## src/rtl/svm_sv_sequencer_pkg.sv

```systemverilog
// Shared SVM widths and kernel timing for the support-vector sequencer.
// Support-vector memory words are packed as {sv, sv_class, coef_scaled, coef_sign}.
package svm_sv_sequencer_pkg;

   localparam int SVM_CLASS_WIDTH    = 2;
   localparam int SVM_COEF_WIDTH     = 15;
   localparam int SVM_DIST_WIDTH     = 16;
   localparam int SVM_KERNEL_LATENCY = 24;
   localparam int SVM_META_WIDTH     = SVM_CLASS_WIDTH + SVM_COEF_WIDTH + 1;

   // The latency counter has to hold KERNEL_LATENCY+1.
   function automatic int lat_width(input int latency);
      return $clog2(latency + 2);
   endfunction

endpackage

```

## src/rtl/svm_sv_sequencer.sv

```systemverilog
// Streams every support vector past the kernel for one input vector, waits out
// the kernel pipeline, then holds the accumulated distances until they are taken.
module svm_sv_sequencer
   import svm_sv_sequencer_pkg::*;
#(
   parameter int PARAM_WIDTH    = 8,
   parameter int PARAM_COUNT    = 4,
   parameter int SV_COUNT       = 16,
   parameter int SV_INDEX_WIDTH = 4,
   parameter int KERNEL_LATENCY = SVM_KERNEL_LATENCY,
   parameter int DIST_BUS_WIDTH = 64
) (
   input  logic                                          clk,
   input  logic                                          reset_n,
   input  logic [PARAM_WIDTH*PARAM_COUNT-1:0]            in_x,
   input  logic                                          in_valid,
   output logic                                          in_ready,
   output logic [SV_INDEX_WIDTH-1:0]                     sv_addr,
   output logic                                          sv_rd_en,
   input  logic [PARAM_WIDTH*PARAM_COUNT+SVM_META_WIDTH-1:0] sv_rd_data,
   output logic [PARAM_WIDTH*PARAM_COUNT-1:0]            k_x,
   output logic [PARAM_WIDTH*PARAM_COUNT-1:0]            k_sv,
   output logic [SVM_CLASS_WIDTH-1:0]                    k_sv_class,
   output logic [SVM_COEF_WIDTH-1:0]                     k_coef_scaled,
   output logic                                          k_coef_sign,
   output logic                                          k_new_computation,
   output logic                                          k_data_valid,
   input  logic [DIST_BUS_WIDTH-1:0]                     k_distance,
   output logic [DIST_BUS_WIDTH-1:0]                     out_distance,
   output logic                                          out_valid,
   input  logic                                          out_ready,
   output logic [1:0]                                    dbg_state
);

   localparam int VEC_W = PARAM_WIDTH * PARAM_COUNT;
   localparam int LAT_W = lat_width(KERNEL_LATENCY);

   typedef enum logic [1:0] {
      ST_IDLE  = 2'd0,
      ST_FEED  = 2'd1,
      ST_DRAIN = 2'd2,
      ST_HOLD  = 2'd3
   } seq_state_t;

   seq_state_t                state, state_next;
   logic [SV_INDEX_WIDTH-1:0] addr_q;
   logic [LAT_W-1:0]          lat_q;
   logic [VEC_W-1:0]          x_q;
   logic                      dv_q;
   logic                      new_q;
   logic [DIST_BUS_WIDTH-1:0] dist_q;
   logic                      addr_last;

   // Handshakes: in_x moves on in_valid && in_ready, out_distance on out_valid && out_ready.
   assign in_ready  = (state == ST_IDLE);
   assign sv_rd_en  = (state == ST_FEED);
   assign out_valid = (state == ST_HOLD);
   assign sv_addr   = addr_q;
   assign addr_last = (addr_q == SV_INDEX_WIDTH'(SV_COUNT - 1));
   assign dbg_state = state;

   // Memory data arrives one cycle after the read, aligned with k_data_valid.
   assign k_x               = x_q;
   assign k_sv              = sv_rd_data[VEC_W+SVM_META_WIDTH-1 -: VEC_W];
   assign k_sv_class        = sv_rd_data[SVM_META_WIDTH-1 -: SVM_CLASS_WIDTH];
   assign k_coef_scaled     = sv_rd_data[SVM_COEF_WIDTH:1];
   assign k_coef_sign       = sv_rd_data[0];
   assign k_data_valid      = dv_q;
   assign k_new_computation = new_q;
   assign out_distance      = dist_q;

   always_comb begin
      state_next = state;
      case (state)
         ST_IDLE:  if (in_valid)      state_next = ST_FEED;
         ST_FEED:  if (addr_last)     state_next = ST_DRAIN;
         ST_DRAIN: if (lat_q == '0)   state_next = ST_HOLD;
         ST_HOLD:  if (out_ready)     state_next = ST_IDLE;
         default:                     state_next = ST_IDLE;
      endcase
   end

   always_ff @(posedge clk or negedge reset_n) begin
      if (!reset_n) begin
         state  <= ST_IDLE;
         addr_q <= '0;
         lat_q  <= '0;
         x_q    <= '0;
         dv_q   <= 1'b0;
         new_q  <= 1'b0;
         dist_q <= '0;
      end else begin
         state <= state_next;
         dv_q  <= sv_rd_en;
         new_q <= sv_rd_en && (addr_q == '0);
         case (state)
            ST_IDLE: begin
               if (in_valid) begin
                  x_q    <= in_x;
                  addr_q <= '0;
               end
            end
            ST_FEED: begin
               // Stop at the last address instead of wrapping.
               if (addr_last) lat_q  <= LAT_W'(KERNEL_LATENCY + 1);
               else           addr_q <= addr_q + SV_INDEX_WIDTH'(1);
            end
            ST_DRAIN: begin
               if (lat_q == '0) dist_q <= k_distance;
               else             lat_q  <= lat_q - LAT_W'(1);
            end
            default: ;
         endcase
      end
   end

endmodule
```

## config.mk

```make
export PLATFORM = asap7
export DESIGN_NAME = svm_sv_sequencer
export DESIGN_NICKNAME = d
export VERILOG_FILES = /design/src/rtl/svm_sv_sequencer_pkg.sv /design/src/rtl/svm_sv_sequencer.sv
export SDC_FILE = /design/constraint.sdc
export NUM_CORES = 1
export LEC_CHECK = 0
export BUFFER_PORTS_ARGS = -buffer_cell BUFx2_ASAP7_75t_R
export CORE_MARGIN = 2.5
export CORE_UTILIZATION = 50
export CORNER = TC
export CTS_CLUSTER_SIZE = 8
export DETAILED_ROUTE_END_ITERATION = 10
export PLACE_DENSITY = 0.88
export SLEW_MARGIN = 20
export SYNTH_ARGS = -nofsm -noshare
export SYNTH_HDL_FRONTEND = slang
export SYNTH_SLANG_ARGS = --single-unit
```

## constraint.sdc

```tcl
# times in ps, capacitances in fF
create_clock -name clk -period 350 [get_ports clk]
set_clock_uncertainty 5 [all_clocks]
set_input_delay 35 -clock clk [delete_from_list [all_inputs] [get_ports clk]]
set_output_delay 35 -clock clk [all_outputs]
set_load 1 [all_outputs]
```

==> results.toml <==
[clock_network]
cts.repair.resized = 0
clockBufferDepth = 2
numCtsBuffers = 9
htreeDepth = 3
clkLatencyLatePin_ps = 66
cts_setup_buffers = 0
cts_tree = "built"
clock-root-buffer = "BUFx4"
path_clk_slew_ps = 28
postCtsHoldBufs = 142
cts.sinks = 109

[worst_hold_path]
hold_path.class = "in -> reg"

[finish]
final_common_cell = "BUFx2"
fill_cells = 640
drive_gt1_share_pct = 51.0
nets = 1117
final_cell_mix = "BUFx2, INVx1, DFFASRHQNx1, TIEHIx1, NOR2x1"
regArea_um2 = 41.3
area_delta_synth_final_pct = 39.8
multiInputGateArea_um2 = 23.2
diodes = 0

[detailed_routing]
wl_per_cell_um = 2.12
ant_nets = 0
routed_wl_um = 2240
drt_first_pass_iters = 4
drt_iter0_markers = 171
viasPerCell = 5.98
num_vias = 6340
drc_errors = 0

[flow_run]
cap_violations = 0

[worst_setup_path]
critPathArrivalTime_ps = 287
path_class = "reg -> out"
startpoint_type = "register"
path_max_fanout = 12
cp_slowest_cell = "DFFASRHQNx1"
end_kind = "output port"
worst_ep_required_time_ps = 310
cp_cell_sequence = "BUFx3 > INVx2 > AND2x2 > BUFx2"
max_stage_delay_ps = 93

[pwr]
total_power_w = 0.00178
p_per_area_nw_per_um2 = 16700
cellLeakagePower_nw = 73.5
peakVddDrop_v = 0.00448

[timing]
setup_viol_count_final = 0
rsz0062_at_grt = "false"
maxSlewHeadroom_pct = 59.9
hold_ws_ps = 3.19
maxSlewViolCount = 0
tns_ps = 0
max_freq_ghz = 3.06
fin_crit_ps = 327
hold_violations = 0
timing.final.crit_share_pct = 93.5
tightest_slew_ps = 128

[logic_synthesis]
syn_inst = 541
synth_flop_cell = "DFFASRHQNx1"
synth-seq-area-share_pct = 54.0
syn_area_um2 = 76.5
yosys_warnings = 1
avgSynthCellArea_um2 = 0.141
synth_cell_types = 32
async_reset_ff_share_pct = 100
synth_seq_cells = 109

[die]
die_height_um = 17.4
initial_core_util_pct = 51.2
io_pins = 307
rows = 45
die-area_um2 = 302
core_area_um2 = 150
fp.dieW_um = 17.4

[grt]
grt_pass1_wl_um = 3220
overflow = 0
track_usage_pct = 8.45
grt_util_m3_pct = 16.1
global_route.usage.m2_pct = 15.6
use_m4_pct = 5.59
top_usage_layer = "M3"
grt_pass1_vias = 5928
grt_max_degree = 31

[placed_design]
portBuffers = 206
dp_hpwl_um = 1590
place.gp.congestion = 0.551

[run_status]
status = "complete, no violations"
==> per-stage QoR <==
| stage | cells | area [um^2] | worst slack [ps] | util [%] |
|---|---|---|---|---|
| global route | 1060 | 107 | 10.2 | 71.5 |
| detailed placement | 886 | 93.6 | 60.9 | 62.6 |
| global placement | 886 | 93.6 | 65.0 | 62.6 |
| floorplan | 649 | 81.3 | 102 | - |
| finish | 1060 | 107 | 22.9 | 71.5 |
| CTS | 1042 | 106 | 22.7 | 70.7 |
==> path summary, 6_finish.rpt <==
path                                start          endpoint  slack [ps]  depth (start not counted)
max in group asynchronous         reset_n  out_distance[50]         235                          5
max reg2reg                      lat_q[0]  out_distance[16]          51                          5
min reg2reg                    sv_addr[3]        sv_addr[3]          59                          1
min in group asynchronous         reset_n  out_distance[58]           7                          4
max                          dbg_state[0]          sv_rd_en          23                          4
min                        k_distance[22]  out_distance[22]           3                          3
==> state kept, by name (all words and copies together), names as in the netlist <==
register           cells
dbg_state              2
k_data_valid           1
k_new_computation      1
k_x                   32
lat_q                  5
out_distance          64
sv_addr                4
==> layout make-up <==
class / count / share of cell area [%]
sequential: 109 / 38.6
timing repair buffer: 381 / 26.6
multi-input combinational: 244 / 21.6
inverter: 113 / 4.66
tie: 109 / 4.46
tap: 90 / 2.45
clock buffer: 14 / 1.63
==> critical path: cells and delay by family, from the launching register on <==
family	cells	cell delay (ps)
flops	1	93
buf+inv	3	92
simple gates	1	34
==> logic make-up after synthesis <==
family | after synthesis | synth area share (%)
and+or+nand+nor | 126 | 15.1
AOI/OAI and AO/OA | 118 | 15.2
other | 1 | 0.0572
buffers and inverters | 187 | 15.7
DFF | 109 | 54.0
==> layer usage <==
layer,wire length [um],up-vias
M2,657,3221
M4,377,204
M3,1010,548
M5,186,34
M6,8,0
M7,0,-
M1,-,2333
==> power breakdown <==
group	switching (W)	internal (W)
Combinational	0.000371	0.000458
Clock	0.000111	0.0000924
Sequential	0.000129	0.000622
Total	0.000611	0.00117
==> cell usage after synthesis (all sizes together) (2+ instances only) <==
cell | instances | share of area, %
INV | 113 | 6.5
DFFASRHQN | 109 | 54
AO21 | 102 | 13
BUF | 74 | 9.2
NOR2 | 64 | 7.3
AND2 | 36 | 4.1
NAND2 | 8 | 0.91
AND3 | 4 | 0.61
AOI21 | 4 | 0.61
OR3 | 4 | 0.46
OR4 | 4 | 0.53
OA21 | 3 | 0.40
AND4 | 2 | 0.27
AND5 | 2 | 0.53
AO22 | 2 | 0.34
OA211 | 2 | 0.30
OAI21 | 2 | 0.30
Power figures use the tool's default switching activity.
